==> src/rtl/rx_byte_fifo_pkg.sv <==
// Shared widths for the UART receive path so the receiver, FIFO and consumer agree on
// the byte size and the default buffer depth.
package rx_byte_fifo_pkg;

    localparam int RX_NB_BITS    = 8;
    localparam int RX_DEPTH_LOG2 = 4;

    function automatic int fifo_depth(input int depth_log2);
        return 1 << depth_log2;
    endfunction

endpackage

==> src/rtl/rx_byte_fifo_regfile.sv <==
// Storage array for rx_byte_fifo: one synchronous write port and one combinational
// read port so the FIFO head falls through without an extra cycle.
module rx_byte_fifo_regfile
    import rx_byte_fifo_pkg::*;
#(
    parameter int NB_BITS    = RX_NB_BITS,
    parameter int DEPTH_LOG2 = RX_DEPTH_LOG2
) (
    input  logic                  clk,
    input  logic                  we,
    input  logic [DEPTH_LOG2-1:0] waddr,
    input  logic [NB_BITS-1:0]    wdata,
    input  logic [DEPTH_LOG2-1:0] raddr,
    output logic [NB_BITS-1:0]    rdata
);

    localparam int DEPTH = fifo_depth(DEPTH_LOG2);

    logic [NB_BITS-1:0] mem [DEPTH];

    // Contents are never reset; the FIFO's count decides which entries are meaningful.
    always_ff @(posedge clk) begin
        if (we) begin
            mem[waddr] <= wdata;
        end
    end

    assign rdata = mem[raddr];

endmodule

==> src/rtl/rx_byte_fifo.sv <==
// Byte FIFO between the UART receiver and the command consumer: strobe writes,
// first-word-fall-through pops, and a sticky flag for bytes dropped while full.
module rx_byte_fifo
    import rx_byte_fifo_pkg::*;
#(
    parameter int NB_BITS    = RX_NB_BITS,
    parameter int DEPTH_LOG2 = RX_DEPTH_LOG2
) (
    input  logic                  i_clk,
    input  logic                  i_rst,
    input  logic [NB_BITS-1:0]    i_data,
    input  logic                  i_wr,
    input  logic                  i_rd,
    input  logic                  i_clr_ovf,
    output logic [NB_BITS-1:0]    o_data,
    output logic                  o_valid,
    output logic                  o_full,
    output logic [DEPTH_LOG2:0]   o_count,
    output logic                  o_overflow
);

    localparam int                DEPTH      = fifo_depth(DEPTH_LOG2);
    localparam logic [DEPTH_LOG2:0] FULL_COUNT = (DEPTH_LOG2 + 1)'(DEPTH);

    logic [DEPTH_LOG2-1:0] wr_ptr_reg;
    logic [DEPTH_LOG2-1:0] rd_ptr_reg;
    logic [DEPTH_LOG2:0]   count_reg;
    logic [DEPTH_LOG2:0]   count_next;
    logic                  ovf_reg;
    logic                  ovf_next;
    logic                  rd_eff;
    logic                  wr_acc;
    logic                  ovf_set;
    logic [NB_BITS-1:0]    head_data;

    assign o_valid = (count_reg != '0);
    assign o_full  = (count_reg == FULL_COUNT);
    assign o_count = count_reg;
    assign o_overflow = ovf_reg;

    // A pop in the same cycle frees the slot, so a write into a full FIFO still lands.
    assign rd_eff  = i_rd && o_valid;
    assign wr_acc  = i_wr && (!o_full || rd_eff);
    assign ovf_set = i_wr && o_full && !rd_eff;

    rx_byte_fifo_regfile #(
        .NB_BITS    (NB_BITS),
        .DEPTH_LOG2 (DEPTH_LOG2)
    ) u_regfile (
        .clk   (i_clk),
        .we    (wr_acc),
        .waddr (wr_ptr_reg),
        .wdata (i_data),
        .raddr (rd_ptr_reg),
        .rdata (head_data)
    );

    // Masking when empty keeps o_data at zero out of reset without resetting the array.
    assign o_data = o_valid ? head_data : '0;

    always_comb begin
        count_next = count_reg;
        case ({wr_acc, rd_eff})
            2'b10:   count_next = count_reg + 1'b1;
            2'b01:   count_next = count_reg - 1'b1;
            default: count_next = count_reg;
        endcase
    end

    always_comb begin
        ovf_next = ovf_reg;
        if (ovf_set) begin
            ovf_next = 1'b1;
        end else if (i_clr_ovf) begin
            ovf_next = 1'b0;
        end
    end

    always_ff @(posedge i_clk or negedge i_rst) begin
        if (!i_rst) begin
            wr_ptr_reg <= '0;
            rd_ptr_reg <= '0;
            count_reg  <= '0;
            ovf_reg    <= 1'b0;
        end else begin
            if (wr_acc) begin
                wr_ptr_reg <= wr_ptr_reg + 1'b1;
            end
            if (rd_eff) begin
                rd_ptr_reg <= rd_ptr_reg + 1'b1;
            end
            count_reg <= count_next;
            ovf_reg   <= ovf_next;
        end
    end

endmodule

==> config.mk <==
export PLATFORM = ihp-sg13g2
export DESIGN_NAME = rx_byte_fifo
export DESIGN_NICKNAME = d
export VERILOG_FILES = /design/src/rtl/rx_byte_fifo_pkg.sv /design/src/rtl/rx_byte_fifo_regfile.sv /design/src/rtl/rx_byte_fifo.sv
export SDC_FILE = /design/constraint.sdc
export NUM_CORES = 1
export LEC_CHECK = 0
export BUFFER_PORTS_ARGS = -buffer_cell sg13g2_buf_2
export CAP_MARGIN = 10
export CORE_ASPECT_RATIO = 2
export CORE_MARGIN = 35
export CORE_UTILIZATION = 35
export CTS_BUF_LIST = sg13g2_buf_8
export DETAILED_ROUTE_END_ITERATION = 7
export GPL_ROUTABILITY_DRIVEN = 0
export GPL_TIMING_DRIVEN = 0
export PLACE_DENSITY = 0.49
export SKIP_CTS_REPAIR_TIMING = 1
export SYNTH_ARGS = -nofsm -noshare
export SYNTH_HDL_FRONTEND = slang
export SYNTH_SLANG_ARGS = --single-unit
==> constraint.sdc <==
create_clock -name i_clk -period 1.7 [get_ports i_clk]
set_clock_uncertainty 0.15 [all_clocks]
set_input_delay 0.34 -clock i_clk [delete_from_list [all_inputs] [get_ports i_clk]]
set_output_delay 0.34 -clock i_clk [all_outputs]
set_load 0.02 [all_outputs]
==> ihp-sg13g2_excerpts/config.mk <==
# Excerpt of ihp-sg13g2/config.mk
# The design's config.mk overrides what is set with ?=.
export DONT_USE_CELLS += \
sg13g2_lgcp_1 \
sg13g2_sighold \
sg13g2_slgcp_1 \
sg13g2_dfrbp_2
export CORE_MARGIN ?= 17.5
export PLACE_DENSITY ?= 0.65
export MIN_ROUTING_LAYER    ?= Metal2
export MAX_ROUTING_LAYER    ?= Metal5
==> ihp-sg13g2_excerpts/tech.lef <==
# Excerpt of ihp-sg13g2/lef/sg13g2_tech.lef
LAYER Metal2
  TYPE ROUTING ;
  DIRECTION VERTICAL ;
  PITCH 0.48 ;
  WIDTH 0.20 ;
END Metal2
LAYER Metal3
  TYPE ROUTING ;
  DIRECTION HORIZONTAL ;
  PITCH 0.42 ;
  WIDTH 0.20 ;
END Metal3
LAYER Metal4
  TYPE ROUTING ;
  DIRECTION VERTICAL ;
  PITCH 0.48 ;
  WIDTH 0.20 ;
END Metal4
LAYER Metal5
  TYPE ROUTING ;
  DIRECTION HORIZONTAL ;
  PITCH 0.42 ;
  WIDTH 0.20 ;
END Metal5
# Excerpt of ihp-sg13g2/lef/sg13g2_stdcell.lef
SITE CoreSite
  CLASS CORE ;
  SIZE 0.48 BY 3.78 ;
END CoreSite
==> ihp-sg13g2_excerpts/setRC.tcl <==
# Excerpt of ihp-sg13g2/setRC.tcl
# kohm/um and pF/um, for estimates until the routed wires are extracted.
set_layer_rc -layer Metal2 -resistance 2.53519E-03 -capacitance 1.69121E-04
set_layer_rc -layer Metal3 -resistance 1.54329E-03 -capacitance 1.82832E-04
set_layer_rc -layer Metal4 -resistance 6.31424E-04 -capacitance 1.66454E-04
set_layer_rc -layer Metal5 -resistance 6.84051E-04 -capacitance 8.57431E-05
set_wire_rc -signal -resistance 2.07259E-03 -capacitance 1.73072E-04
set_wire_rc -clock -resistance 2.48603E-03 -capacitance 1.44812E-04
==> ihp-sg13g2_excerpts/cells.lib <==
/* Excerpt of the cell library that the flow read, with its values unchanged. Cells: for some kinds
   of gate, the type with the most total area after synthesis of the first run. It also covers part
   of the worst setup path after synthesis of the first run. Some of that path's arcs have their
   delay table, in full. Everything else is left out. */
/* ihp-sg13g2/lib/sg13g2_stdcell_typ_1p20V_25C.lib */
library (sg13g2_stdcell_typ_1p20V_25C) {
  delay_model : table_lookup;
  capacitive_load_unit (1,pf);
  leakage_power_unit : "1pW";
  time_unit : "1ns";
  voltage_unit : "1V";
  nom_temperature : 25;
  nom_voltage : 1.2;
  operating_conditions (sg13g2_stdcell_typ_1p20V_25C) {
    process : 1;
    temperature : 25;
    voltage : 1.2;
  }
  lu_table_template (TIMING_DELAY_7x7ds1) {
    variable_1 : input_net_transition;
    variable_2 : total_output_net_capacitance;
  }
  cell (sg13g2_a21oi_1) {
    area : 9.072;
    pin (Y) {
      direction : "output";
      function : "!((A1*A2)+B1)";
      timing () {
        related_pin : "A2";
        timing_sense : negative_unate;
        timing_type : combinational;
        cell_fall (TIMING_DELAY_7x7ds1) {
          index_1 ("0.0186, 0.0966, 0.174, 0.3294, 0.6408, 1.263, 2.5074");
          index_2 ("0.001, 0.0234, 0.039, 0.0648, 0.108, 0.18, 0.3");
          values ( \
            "0.0437264, 0.138243, 0.202253, 0.307777, 0.484323, 0.777835, 1.26719", \
            "0.0725252, 0.175583, 0.240124, 0.345771, 0.522307, 0.816419, 1.30523", \
            "0.0914559, 0.207923, 0.275062, 0.381905, 0.558629, 0.85247, 1.34211", \
            "0.117786, 0.261257, 0.336195, 0.449849, 0.629933, 0.924408, 1.41415", \
            "0.153592, 0.344823, 0.436272, 0.566693, 0.762833, 1.06775, 1.55973", \
            "0.200996, 0.46861, 0.587389, 0.752247, 0.983912, 1.32493, 1.84301", \
            "0.265774, 0.637842, 0.805929, 1.027, 1.32473, 1.73945, 2.33171" \
          );
        }
      }
    }
    pin (A1) {
      direction : "input";
      capacitance : 0.00301392;
    }
    pin (A2) {
      direction : "input";
      capacitance : 0.00304949;
    }
    pin (B1) {
      direction : "input";
      capacitance : 0.00287829;
    }
  }
  cell (sg13g2_buf_1) {
    area : 7.2576;
    cell_leakage_power : 110.317;
    pin (X) {
      direction : "output";
      function : "A";
    }
    pin (A) {
      direction : "input";
      capacitance : 0.00226339;
    }
  }
  cell (sg13g2_dfrbpq_1) {
    area : 48.9888;
    cell_leakage_power : 510.516;
    pin (Q) {
      direction : "output";
      function : "IQ";
      timing () {
        related_pin : "CLK";
        timing_sense : non_unate;
        timing_type : rising_edge;
        cell_rise (TIMING_DELAY_7x7ds1) {
          index_1 ("0.0186, 0.0966, 0.174, 0.3294, 0.6408, 1.263, 2.5074");
          index_2 ("0.001, 0.0234, 0.039, 0.0648, 0.108, 0.18, 0.3");
          values ( \
            "0.156312, 0.221556, 0.264872, 0.336742, 0.456284, 0.655461, 0.98727", \
            "0.193883, 0.259702, 0.303134, 0.374646, 0.494267, 0.693571, 1.02603", \
            "0.219552, 0.28525, 0.328671, 0.400172, 0.519756, 0.718981, 1.05283", \
            "0.258003, 0.323679, 0.367198, 0.438686, 0.558207, 0.75734, 1.0894", \
            "0.313349, 0.378983, 0.422406, 0.494019, 0.613563, 0.812697, 1.14462", \
            "0.389671, 0.455303, 0.498808, 0.570266, 0.689911, 0.889149, 1.22102", \
            "0.492522, 0.55849, 0.601935, 0.673454, 0.793027, 0.992345, 1.32417" \
          );
        }
      }
    }
    pin (CLK) {
      direction : "input";
      capacitance : 0.00276968;
    }
    pin (D) {
      direction : "input";
      capacitance : 0.00141962;
    }
    pin (RESET_B) {
      direction : "input";
      capacitance : 0.00508666;
    }
    ff (IQ,IQN) {
      clear : "RESET_B'";
      clocked_on : "CLK";
      next_state : "D";
    }
  }
  cell (sg13g2_mux2_1) {
    area : 18.144;
    cell_leakage_power : 246.339;
    pin (X) {
      direction : "output";
      function : "(!S*A0)+(S*A1)";
    }
    pin (A0) {
      direction : "input";
      capacitance : 0.00278055;
    }
    pin (A1) {
      direction : "input";
      capacitance : 0.00288461;
    }
    pin (S) {
      direction : "input";
      capacitance : 0.00505031;
    }
  }
  cell (sg13g2_o21ai_1) {
    area : 9.072;
    pin (Y) {
      direction : "output";
      function : "!((A1+A2)*B1)";
      timing () {
        related_pin : "A2";
        timing_sense : negative_unate;
        timing_type : combinational;
        cell_rise (TIMING_DELAY_7x7ds1) {
          index_1 ("0.0186, 0.0966, 0.174, 0.3294, 0.6408, 1.263, 2.5074");
          index_2 ("0.001, 0.0234, 0.039, 0.0648, 0.108, 0.18, 0.3");
          values ( \
            "0.0584838, 0.216364, 0.323736, 0.501108, 0.797254, 1.29094, 2.11355", \
            "0.0878974, 0.251992, 0.359716, 0.537206, 0.834034, 1.32767, 2.1505", \
            "0.108542, 0.286795, 0.394957, 0.572486, 0.869307, 1.3633, 2.186", \
            "0.138326, 0.351492, 0.466028, 0.646014, 0.942668, 1.43697, 2.25916", \
            "0.182284, 0.454787, 0.590403, 0.787454, 1.09313, 1.58775, 2.4096", \
            "0.246029, 0.602823, 0.773941, 1.01491, 1.36082, 1.8818, 2.7062", \
            "0.341258, 0.812032, 1.03885, 1.34698, 1.78162, 2.39048, 3.28783" \
          );
        }
      }
    }
    pin (A1) {
      direction : "input";
      capacitance : 0.00337155;
    }
    pin (A2) {
      direction : "input";
      capacitance : 0.0033406;
    }
    pin (B1) {
      direction : "input";
      capacitance : 0.00320963;
    }
  }
}
* Yosys cells after proc, flatten, opt, wreduce, memory -nomap -nowiden *
Memories as Yosys holds them, arrays and structs flattened.
Cells that the tools add are included.
W data, S select, Z words.

storage, ports and cells
  bits in registers = 14
  bits in writable memories = 128
  output and inout port bits = 16
  memories kept = 1

memories
  memory         words  width  rd ports  clocked after memory_dff  write ports  line                        text
  u_regfile.mem  16     8      1         0                         1            rx_byte_fifo_regfile.sv:19  logic [NB_BITS-1:0] mem [DEPTH];

cells by class
  add/subtract/negate cells = 4
  eq/ne operators = 3
  multiplexer cells = 6
  reductions and logical operators = 10

operator list
  kind                   number
  $pmux W5 S2            1
  $add A4 B1 Y4 const B  2
  $mux W8                1
  $add A5 B1 Y5 const B  1
  $eq A5 B5 Y1 const B   1
  $reduce_bool A5 Y1     1
  $sub A5 B1 Y5 const B  1
  $logic_and A1 B1 Y1    4
  $mux W1                4
  $reduce_bool A2 Y1     2
  $eq A2 B1 Y1 const B   1
  $eq A2 B2 Y1 const B   1
  $logic_not A1 Y1       2
  $logic_or A1 B1 Y1     1

* Longest topological paths before layout *
Gate-level depths: netlist of the first run.

  word-level depth = 6
  depth in mapped cells = 8
  depth with buffers taken out = 5

* By module *
From an unflattened synthesis of the first run, not the netlist that was laid out.

unflattened totals
  cells, all modules = 492
  area total of the unflattened synthesis = 12544.1 µm²

by module, submodules not included
  module                times used  cells each  area an instance (µm²)  sequential area each (µm²)
  rx_byte_fifo_regfile  1           386         10922.1                 6270.6
  rx_byte_fifo          1           106         1622.0                  685.8

* Worst setup path before layout of the first run *
OpenSTA, ideal clock, no wires.

  kind = flip-flop to output port
  from = register rd_ptr_reg[0]
  to = output port o_data[0]
  arrival time = 1242 ps
  required time = 1210 ps
  path slack = -32 ps
  cell stages (with the launch flop) = 7
  buffers on the path = 3
  cells stage by stage = dfrbpq_1 > buf_4 > buf_2 > buf_2 > mux4_1 > o21ai_1 > a21oi_1

between the ends
  word-level cells in the longest chain between the ends = 2

ends and longest elaborated chain
  element                   line                text
  start: declaration        rx_byte_fifo.sv:26  logic [DEPTH_LOG2-1:0] rd_ptr_reg;
  start signal: assignment  rx_byte_fifo.sv:90  rd_ptr_reg <= rd_ptr_reg + 1'b1;
  $mem_v2 Z16 W8            -
  $mux W8                   rx_byte_fifo.sv:59  assign o_data = o_valid ? head_data : '0;
  end: declaration          rx_byte_fifo.sv:15  output logic [NB_BITS-1:0] o_data,

Every way passes these cells.

* Worst setup path in the final report of the first run *
Same ends and word-level chain as after synthesis.

* The excerpt's cells in the synthesized netlist of the first run *
cells by type
  cell                           number  total area (µm²)
  dfrbpq_1                       142     6956.4
  mux2_1                         138     2503.9
  buf_1                          26      188.7
  o21ai_1                        16      145.2
  a21oi_1                        11      99.8
  types not in the excerpt (26)  147     2482.0
  total                          480     12375.9

* Slew, load and delay along the worst setup path after synthesis of the first run *
OpenSTA, ideal clock, no wires.

launch
  kind = flip-flop to output port
  launch clock arrival = 0.0000 ns

arc by arc
  cell      arc     edges       input slew (ns)  load capacitance (pF)  arc delay (ns)
  dfrbpq_1  CLK->Q  rise->rise  0.0000           0.0039                 0.1557
  buf_4     A->X    rise->rise  0.0281           0.0643                 0.1278
  buf_2     A->X    rise->rise  0.0794           0.0911                 0.2182
  buf_2     A->X    rise->rise  0.1937           0.0801                 0.2421
  mux4_1    S0->X   rise->fall  0.1722           0.0032                 0.2669
  o21ai_1   A2->Y   fall->rise  0.0407           0.0031                 0.0818
  a21oi_1   A2->Y   rise->fall  0.0752           0.0200                 0.1500

at the end point
  arrival time = 1.2424 ns
  required time = 1.2100 ns
  path slack = -0.0324 ns

==> key figures, run 1 <==
Die
  – Die W: 203 µm
  – Starting Density: 35.8%
  – Die area: slightly below 70000 µm²
  – Die height: 336 µm
  – Core Region: 34600 µm²
  – IO Pins: 29
  – N_taps: 0
  – FP Rows: 69

Final layout
  – Most frequent cells in the layout: mux2_1 (136), dfrbpq_1 (136), tiehi (128)
  – Max reg flops: 128
  – Layout Cells excl Fill: ~730
  – Register name with the most flops: u_regfile.mem
  – Layout cell share with drive strength beyond 1: 17.6%
  – Nets: 735
  – Area added between synthesis and finish: 24.5%
  – # diodes: 0
  – Layout filler cell count: 1986

Timing
  – Pins over their slew limit: 0
  – Worst slew pin tran: 0.306 ns
  – Max-fanout violation count: 1
  – Worst Hold Slack: 0.102 ns
  – Final worst setup slack: -0.254 ns
  – RSZ-0062 raised after global routing: true
  – Total negative setup slack: -1.84 ns
  – Final period util: 115%
  – Fmax: 512 MHz
  – Final Hold Fails: 0
  – Minimum clock period: 1.95 ns
  – Slew margin rel.: between 80% and 90%
  – Setup violators final: 9

Critical path
  – CP peak stage delay: 0.23 ns
  – R2R setup slack: 0.28 ns
  – Critical-path cell list: buf_8 > buf_16 > buf_16 > buf_2 > mux4_1 > mux2_2 > o21ai_1 > a21oi_1 > buf_2
  – Slowest CP cell: mux4_1
  – CP arrival: about 1.5 ns
  – Critical path buffer and inverter count: 5
  – Max Fanout on Critical Path: 8
  – CP Launch Type: flop
  – CP Capture Type: primary output
  – CP required: 1.21 ns
  – Crit-path leading delay family: buffers and inverters
  – Setup CP Type: flop to primary output
  – Worst R2R End: u_regfile.mem[0][2]
  – Reg-to-Reg Start: o_count[4]
  – Worst Reg-to-Reg Cells: 5

Synth
  – Synth Flop Type: dfrbpq_1
  – Post-synth top area cell: dfrbpq_1
  – Top-area cell type share of the netlist area: a little under three fifths
  – Netlist cell types: 31
  – Largest cells by area after synthesis: dfrbpq_1 (56%), mux2_1 (20%), mux4_1 (9.9%)
  – #FFs+latches synth: 142
  – Synth warn: 1
  – Cells after Synth: 480
  – Seq/Total Area, Yosys: 56.2%
  – Cell Area, Synth: 12400 µm²
  – Avg Synthesized Cell Area: ~26 µm²

Clocking
  – CTS tree: done
  – Clock root cell: buf_8
  – CTS sink cnt: between 100 and 150
  – H-tree lvl count: 5
  – Inserted Clock Buffers: 49
  – Clock Path Buffers: 3
  – Worst-path clk slew: 0.02 ns
  – Worst skew pair latency: about 0.30 ns

GRT
  – Total grt overflow: 0
  – First-pass GRT wire length: 36600 µm
  – GRT Total Usage: a little under 5%
  – Number of global-route vias before repair: 4654
  – Initial antenna violation count: 0
  – Largest net degree at the start of global routing: 17

Power
  – Power Density: 991 nW/µm²
  – Static Leak: 1310 nW
  – Final Power: 15.3 mW
  – Peak supply drop: 8.51 mV

Routing
  – Residual DRC: 0
  – DRT Wirelength: about 25000 µm
  – DRT Pass-1 Iters: 4
  – Vias per cell: 5.96
  – Vias: 4371
  – Routed WL per cell: 34.2 µm
  – Antenna-violating nets left: 0
  – Initial DRC count: 188

Worst hold path
  – Worst Hold Class: primary input to flop
  – Min-Delay Endpoint: o_overflow
  – Hold wc startpoint: i_clr_ovf
  – Hold Path Depth: 4

Placement
  – DP HPWL: 19400 µm
  – PortBufs: 20
  – Placed cells: around 650

Job
  – Max Cap Violations: 0

Outcome
  – Status: complete, but fails checks
  – Failing checks: max-fanout violations, negative setup slack
[metal layers]
layer	routed length, µm	GRT usage, %	up-vias
Metal1	-	-	2247
Metal2	14600	13.5	2049
Metal3	9980	6.96	73
Metal4	541	0.128	2
Metal5	7	0	-
[power breakdown]
part / internal [mW] / switching [mW] / total (mW)
Sequential: 6.74 / 0.604 / 7.35
Combinational: 2.82 / 1.88 / 4.70
Clock: 2.13 / 1.09 / 3.22
[worst register-to-register path, stage by stage, from the launching register on]
cell,delay [ns]
dfrbpq_1,0.24
nor2b_1,0.32
a21oi_2,0.15
nand2_1,0.06
buf_2,0.18
mux2_1,0.20
[stage by stage]
| step | setup WS (ns) | utilization (%) | instance area [µm²] |
|---|---|---|---|
| floorplan | 0.0160 | - | 13300 |
| global placement | -0.397 | 39.0 | 13500 |
| detailed placement | -1.03 | 39.5 | 13700 |
| CTS | -1.37 | 43.1 | 14900 |
| global route | -0.415 | 44.6 | 15400 |
| finish | -0.254 | 44.6 | 15400 |
[kinds of logic after synthesis]
| logic type | after synthesis | share of synthesized area (%) |
|---|---|---|
| AOI/OAI and AO/OA | 35 | 2.83 |
| xor gates and xnor gates | 11 | 1.29 |
| buffers and inverters | 59 | 4.87 |
| DFF | 142 | 56.2 |
| muxes | 170 | 30.1 |
| other | 1 | 0.0586 |
| and+or+nand+nor | 62 | 4.66 |
[final cells by class]
cell class | instances | area, µm² | share of cell area [%]
sequential | 142 | 6970 | 45.2
multi-input combinational | 278 | 4820 | 31.3
clock buffer | 49 | 1160 | 7.50
tie | 128 | 929 | 6.03
timing repair buffer | 69 | 824 | 5.34
buffer | 47 | 601 | 3.90
clock inverter | 14 | 76.2 | 0.494
inverter | 7 | 43.5 | 0.283
[how the worst max path moves through the flow]
stage                        startpoint        end  cells after the start
after floorplan           rd_ptr_reg[0]  o_data[0]                      6
after global placement    rd_ptr_reg[0]  o_data[4]                      7
after detailed placement  rd_ptr_reg[0]  o_data[4]                      9
after CTS                 rd_ptr_reg[0]  o_data[4]                      9
after global routing      rd_ptr_reg[0]  o_data[4]                      9
final                     rd_ptr_reg[0]  o_data[0]                      9
[synthesized netlist by cell type, types with 6 or more instances]
library cell,number
mux2_1,138
buf_4,12
buf_2,9
dfrbpq_1,142
inv_1,6
a21oi_1,11
buf_1,26
o21ai_1,16
xnor2_1,8
nand2b_1,11
nand2_1,12
mux4_1,32
nor2b_1,12
Power figures use the tool's default switching activity.
==> run 2: changes to the inputs <==
CORE_ASPECT_RATIO = 1.75   (was 2)
==> run 2 against run 1 <==
Against the previous run:
- the flow still finishes with violations (max-fanout violations, negative setup slack)
- cell count fell by 1.2%
- via count decreased by 0.98%
- utilization decreased by 0.39 points
- count of clock-buffer cells in the layout did not move
- critical path depth is the same
- hold slack gained 0.013 ns
- global-route usage is 0.081 points lower
- largest cell class unchanged
- critical endpoint is now o_data[5]
- sequential share of layout area shrank 0.057 points
- first-iteration DRC count shrank 8.5%
==> key figures, run 2 (synthesis results as in run 1) <==
Outcome
  – Status: complete, but fails checks
  – Failing checks: max-fanout violations, negative setup slack

Critical path
  – Crit-path leading delay family: buffers and inverters
  – CP peak stage delay: 0.23 ns (about the same)
  – CP arrival: 1.45 ns (about the same)
  – CP required: 1.21 ns (about the same)
  – R2R setup slack: 0.27 ns (about the same)
  – CP Launch Type: flop
  – Max Fanout on Critical Path: 8 (unchanged)
  – Slowest CP cell: mux4_1
  – Critical-path cell list: buf_8 > buf_16 > buf_16 > buf_1 > mux4_1 > mux2_1 > o21ai_1 > a21oi_1 > buf_2
  – Critical path buffer and inverter count: 5 (unchanged)
  – CP Capture Type: primary output
  – Most used cell, CP: buf_16
  – Setup CP Type: flop to primary output

Timing
  – Slew margin rel.: 87.4% (-0.36 points)
  – Pins over their slew limit: 0 (unchanged)
  – RSZ-0062 raised after global routing: true
  – Max-fanout violation count: 1 (unchanged)
  – Final period util: 114% (-0.61 points)
  – Fmax: 514 MHz (+0.53%)
  – Worst Hold Slack: 0.115 ns (+0.0133 ns)
  – Final Hold Fails: 0 (unchanged)
  – Minimum clock period: 1.94 ns (-0.0104 ns)
  – Final worst setup slack: -0.244 ns (+0.0103 ns)
  – Setup violators final: 8 (-1)
  – Worst slew pin tran: 0.316 ns (+0.00913 ns)

Routing
  – Vias: 4328 (-0.98%)
  – DRT Pass-1 Iters: 4 (unchanged)
  – DRT Metal2 WL: 14400 µm (-1.2%)
  – Metal3 WL: 10000 µm (+0.19%)
  – Metal4 routed WL: 392 µm (-28%)
  – Antenna-violating nets left: 0 (unchanged)
  – DR top layer: Metal4
  – Initial DRC count: 172 (-8.5%)
  – Residual DRC: 0 (unchanged)
  – Routed WL per cell: 34.2 µm (about the same)
  – Vias per cell: 5.97 (+0.25%)
  – DRT Wirelength: 24800 µm (-1.2%)

GRT
  – GRT Total Usage: 4.88% (-0.081 points)
  – Initial antenna violation count: 0 (unchanged)
  – Largest net degree at the start of global routing: 17 (unchanged)
  – First-pass GRT wire length: 36200 µm (-0.89%)
  – Number of global-route vias before repair: 4729 (+1.6%)
  – Total grt overflow: 0 (unchanged)

Final layout
  – Register area: 6970 µm² (about the same)
  – Layout Cells excl Fill: 725 (-1.2%)
  – Layout filler cell count: 2016 (+1.5%)
  – Most common cell after layout, fill and taps aside: mux2_1
  – Area added between synthesis and finish: 24.7%
  – Max reg flops: 128 (unchanged)
  – Multi-input gate area: 4850 µm² (+0.75%)
  – Register name with the most flops: u_regfile.mem
  – # diodes: 0 (unchanged)
  – Most frequent cells in the layout: mux2_1 (138), dfrbpq_1 (135), tiehi (128)
  – Layout cell share with drive strength beyond 1: 18.8% (+1.2 points)
  – Nets: 726 (-1.2%)

Clocking
  – CTS tree: done
  – CTS sink cnt: 142 (unchanged)
  – Clock root cell: buf_8
  – Worst skew pair latency: 0.30 ns (about the same)
  – Worst-path clk slew: 0.03 ns (about the same)
  – Clock Path Buffers: 3 (unchanged)
  – H-tree lvl count: 5 (unchanged)
  – Inserted Clock Buffers: 49 (unchanged)

Power
  – Static Leak: 1330 nW (+1.5%)
  – Peak supply drop: 35.3 mV (+310%)
  – Power Density: 1010 nW/µm² (+1.6%)

Die
  – Die area: 67600 µm² (-0.82%)
  – N_taps: 0 (unchanged)
  – IO Pins: 29 (unchanged)
  – Starting Density: 35.5% (-0.36 points)
  – Core Region: 34900 µm² (+1.0%)
  – Die W: 212 µm (+4.5%)
  – FP Rows: 65 (-5.8%)
  – Die height: 319 µm (-5.1%)

Placement
  – Placed cells: 651 (unchanged)
  – DP HPWL: 18900 µm (-2.7%)
  – PortBufs: 20 (unchanged)

Job
  – Max Cap Violations: 0 (unchanged)

Worst hold path
  – Worst Hold Class: primary input to flop
==> run 2: cell count changes in the layout (fill, tap and decap cells not counted), sizes merged <==
cell,previous run,this run
buf,165,156
==> run 2: worst register-to-register path, stage by stage (launching register included) <==
cell,delay (ns)
dfrbpq_1,0.24
nor2b_1,0.31
a21oi_2,0.16
nand2_1,0.06
buf_2,0.18
mux2_1,0.21
==> run 2: per-stage QoR <==
| step | area (µm²) | power [mW] | setup TNS [ns] | util [%] | setup WS (ns) |
|---|---|---|---|---|---|
| 2_1_floorplan | 13300 | 10.4 | 0 | - | 0.0160 |
| 3_3_place_gp | 13500 | 11.5 | -2.83 | 38.6 | -0.381 |
| 3_5_place_dp | 13700 | 11.7 | -13.35 | 39.1 | -1.02 |
| 4_1_cts | 14900 | 15.0 | -11.94 | 42.7 | -1.37 |
| 5_1_grt | 15400 | 16.2 | -2.59 | 44.2 | -0.341 |
| 6_report | 15400 | 15.5 | -1.76 | 44.2 | -0.244 |
==> run 2: report_power, final <==
group | switching, mW | total (mW) | internal [mW]
logic | 1.96 | 4.94 | 2.98
registers | 0.608 | 7.35 | 6.75
clock network | 1.12 | 3.25 | 2.13
total | 3.68 | 15.5 | 11.9
==> run 2: worst paths after layout <==
kind                                       from                   end  cells past startpoint
max                               rd_ptr_reg[0]             o_data[5]                      9
min                                   i_clr_ovf            o_overflow                      4
max reg2reg                          o_count[4]   u_regfile.mem[0][4]                      5
min reg2reg                u_regfile.mem[11][0]  u_regfile.mem[11][0]                      1
max in group asynchronous                 i_rst         wr_ptr_reg[1]                      3
min in group asynchronous                 i_rst            o_count[1]                      2
==> run 2: area by class of cell <==
type,instances,share of cell area [%]
inverter,7,0.282
tie,128,6.02
sequential,142,45.1
clock buffer,49,7.49
clock inverter,14,0.494
buffer,48,4.01
multi-input combinational,278,31.4
timing repair buffer,59,5.12
==> run 2: layer usage <==
layer | vias to the layer above | global-route usage (%)
Metal1 | 2224 | -
Metal2 | 2042 | 12.6
Metal3 | 62 | 7.33
Metal4 | 0 | 0.102
Metal5 | - | 0
==> run 3: changes to the inputs <==
BUFFER_PORTS_ARGS = default   (was -buffer_cell sg13g2_buf_2)
DONT_BUFFER_PORTS = 1   (was default)
PLACE_DENSITY = 0.48   (was 0.49)
==> run 3 against run 2 <==
Against the previous run:
- hold slack worse by 0.068 ns
- sequential share of layout area grew 0.084 points
- via count is 0.74% lower
- critical path depth is 3 lower
- clock power is essentially flat
- setup slack better by 0.0069 ns
- the flow still finishes with violations (max-fanout violations, negative setup slack)
- cell count decreased by 0.97%
- total power decreased by 1.1%
- die area is the same
- first-iteration DRC count decreased by 9.9%
- critical path type unchanged
==> key figures, run 3 (synthesis results as in run 1) <==
Routing
  – Routed WL per cell: 34.6 µm (+1.0%)
  – Metal3 WL: 10100 µm (+1.2%)
  – Vias per cell: 5.98 (+0.23%)
  – Metal4 routed WL: 415 µm (+5.9%)
  – Residual DRC: 0 (unchanged)
  – DRT Wirelength: 24800 µm (about the same)
  – Vias: 4296 (-0.74%)
  – Antenna-violating nets left: 0 (unchanged)
  – DRT Metal2 WL: 14300 µm (-0.90%)
  – DRT Pass-1 Iters: 4 (unchanged)
  – DR top layer: Metal5
  – Initial DRC count: 155 (-9.9%)

GRT
  – First-pass GRT wire length: 35700 µm (-1.5%)
  – Total grt overflow: 0 (unchanged)
  – Initial antenna violation count: 0 (unchanged)
  – Largest net degree at the start of global routing: 17 (unchanged)
  – Number of global-route vias before repair: 4517 (-4.5%)
  – GRT Total Usage: 4.86% (-0.018 points)

Final layout
  – Max reg flops: 128 (unchanged)
  – Final instance area: 15400 µm² (-0.21%)
  – Layout cell share with drive strength beyond 1: 16.4% (-2.3 points)
  – Most common cell after layout, fill and taps aside: mux2_1
  – Layout Cells excl Fill: 718 (-0.97%)
  – Layout filler cell count: 2036 (+0.99%)
  – Register name with the most flops: u_regfile.mem
  – Multi-input gate area: 4860 µm² (+0.15%)
  – Area added between synthesis and finish: 24.5%
  – Nets: 719 (-0.96%)
  – Most frequent cells in the layout: mux2_1 (138), dfrbpq_1 (136), tiehi (128)
  – # diodes: 0 (unchanged)
  – Register area: 6970 µm² (about the same)

Critical path
  – CP peak stage delay: 0.35 ns (+0.12 ns)
  – CP arrival: 1.45 ns (about the same)
  – Worst Reg-to-Reg Cells: 8 (+3)
  – Most used cell, CP: buf_8
  – Max Fanout on Critical Path: 8 (unchanged)
  – WP depth: 6 (-3)
  – Crit-path leading delay family: compound AO/OA/AOI/OAI gates
  – CP Launch Type: flop
  – Critical path buffer and inverter count: 3 (-2)
  – Worst R2R End: u_regfile.mem[1][5]
  – Slowest CP cell: a221oi_1
  – Setup CP Type: flop to primary output
  – R2R setup slack: 0.21 ns (-0.06 ns)
  – CP required: 1.21 ns (about the same)
  – Crit path launch: rd_ptr_reg[0]
  – CP Capture Type: primary output
  – Reg-to-Reg Start: o_count[1]
  – Critical path destination: o_data[6]
  – Critical-path cell list: buf_8 > buf_4 > buf_8 > mux4_1 > a21oi_2 > a221oi_1

Clocking
  – Inserted Clock Buffers: 49 (unchanged)
  – Worst-path clk slew: 0.03 ns (about the same)
  – CTS sink cnt: 142 (unchanged)
  – Worst skew pair latency: 0.31 ns (about the same)
  – Clock Path Buffers: 3 (unchanged)
  – H-tree lvl count: 5 (unchanged)
  – CTS tree: done
  – Clock root cell: buf_8

Power
  – Static Leak: 1330 nW (+0.13%)
  – Peak supply drop: 9.32 mV (-74%)
  – Power Density: 998 nW/µm² (-0.91%)
  – Switch share: 23.7% (+0.044 points)
  – P_sw: 3.65 mW (-0.94%)
  – Reg power frac: 48.0% (+0.7 points)
  – Clock Power Share: 21.1% (+0.2 points)
  – Gate power share: 30.9% (-0.9 points)
  – Internal power: 11.7 mW (-1.2%)

Timing
  – Max-fanout violation count: 2 (+1)
  – Worst Hold Slack: 0.0472 ns (-0.0681 ns)
  – Setup violators final: 8 (unchanged)
  – Final Hold Fails: 0 (unchanged)
  – Minimum clock period: 1.94 ns (-0.00692 ns)
  – Fmax: 516 MHz (+0.36%)
  – Worst slew pin tran: 0.422 ns (+0.107 ns)
  – RSZ-0062 raised after global routing: true
  – Final period util: 114% (-0.41 points)
  – Total negative setup slack: -1.63 ns (+0.131 ns)
  – Pins over their slew limit: 0 (unchanged)
  – Final worst setup slack: -0.237 ns (+0.00692 ns)
  – Slew margin rel.: 83.2% (-4.3 points)

Die
  – Core Region: 34900 µm² (unchanged)
  – Starting Density: 35.5% (unchanged)
  – IO Pins: 29 (unchanged)
  – FP Rows: 65 (unchanged)
  – Die W: 212 µm (unchanged)
  – N_taps: 0 (unchanged)
  – Die height: 319 µm (unchanged)
  – Die area: 67600 µm² (unchanged)

Placement
  – PortBufs: 0 (-100%)
  – Cell Area, Placed: 13500 µm² (-1.4%)
  – DP HPWL: 18700 µm (-0.98%)
  – Placed cells: 629 (-3.4%)

Job
  – Max Cap Violations: 0 (unchanged)

Outcome
  – Failing checks: max-fanout violations, negative setup slack
  – Status: complete, but fails checks

Worst hold path
  – Worst Hold Class: primary input to flop
==> run 3: cell count changes in the layout (fill, tap and decap cells not counted), moves of 2 or more <==
cell,before,now
a21oi_2,10,12
buf_2,26,6
a21oi_1,5,3
buf_4,14,18
buf_1,44,54
buf_16,5,7
buf_8,67,63
==> run 3: final cells by class <==
class,instances,area share (%)
timing repair buffer,51,4.73
buffer,49,4.17
tie,128,6.03
multi-input combinational,278,31.6
sequential,142,45.2
inverter,7,0.283
clock inverter,14,0.495
clock buffer,49,7.50
==> run 3: power groups by stage <==
stage          sequential (mW)  combinational [mW]  clock [mW]
2_1_floorplan             7.15                3.24           0
3_5_place_dp              7.40                4.14           0
4_1_cts                   7.37                4.17        3.29
6_report                  7.38                4.74        3.25
3_3_place_gp              7.33                3.99           0
5_1_grt                   7.51                5.08        3.43
==> run 3: worst min-delay path by stage <==
stage,startpoint,end,slack (ns),depth (start not counted)
floorplan,wr_ptr_reg[0],wr_ptr_reg[0],0.13,1
finish,i_clr_ovf,o_overflow,0.05,3
CTS,i_rst,o_count[2],-0.03,0
global placement,wr_ptr_reg[3],wr_ptr_reg[3],0.16,1
global route,i_clr_ovf,o_overflow,0.03,3
detailed placement,u_regfile.mem[14][2],u_regfile.mem[14][2],0.16,1
==> run 3: tightest hold or removal path, stage by stage <==
cell	delay, ns
inv_1	0.02
a22oi_1	0.07
inv_1	0.03
==> run 3: layer usage <==
layer | GRT usage, % | vias up
Metal1 | - | 2220
Metal2 | 12.8 | 2036
Metal3 | 7.14 | 38
Metal4 | 0 | 2
Metal5 | 0 | -
==> run 3: through the flow <==
stage	total power [mW]	utilization [%]	worst slack [ns]
2_1_floorplan	10.4	-	0.0160
3_3_place_gp	11.3	38.1	-0.422
3_5_place_dp	11.5	38.6	-1.05
4_1_cts	14.8	42.1	-1.39
6_report	15.4	44.1	-0.237
5_1_grt	16.0	44.1	-0.378
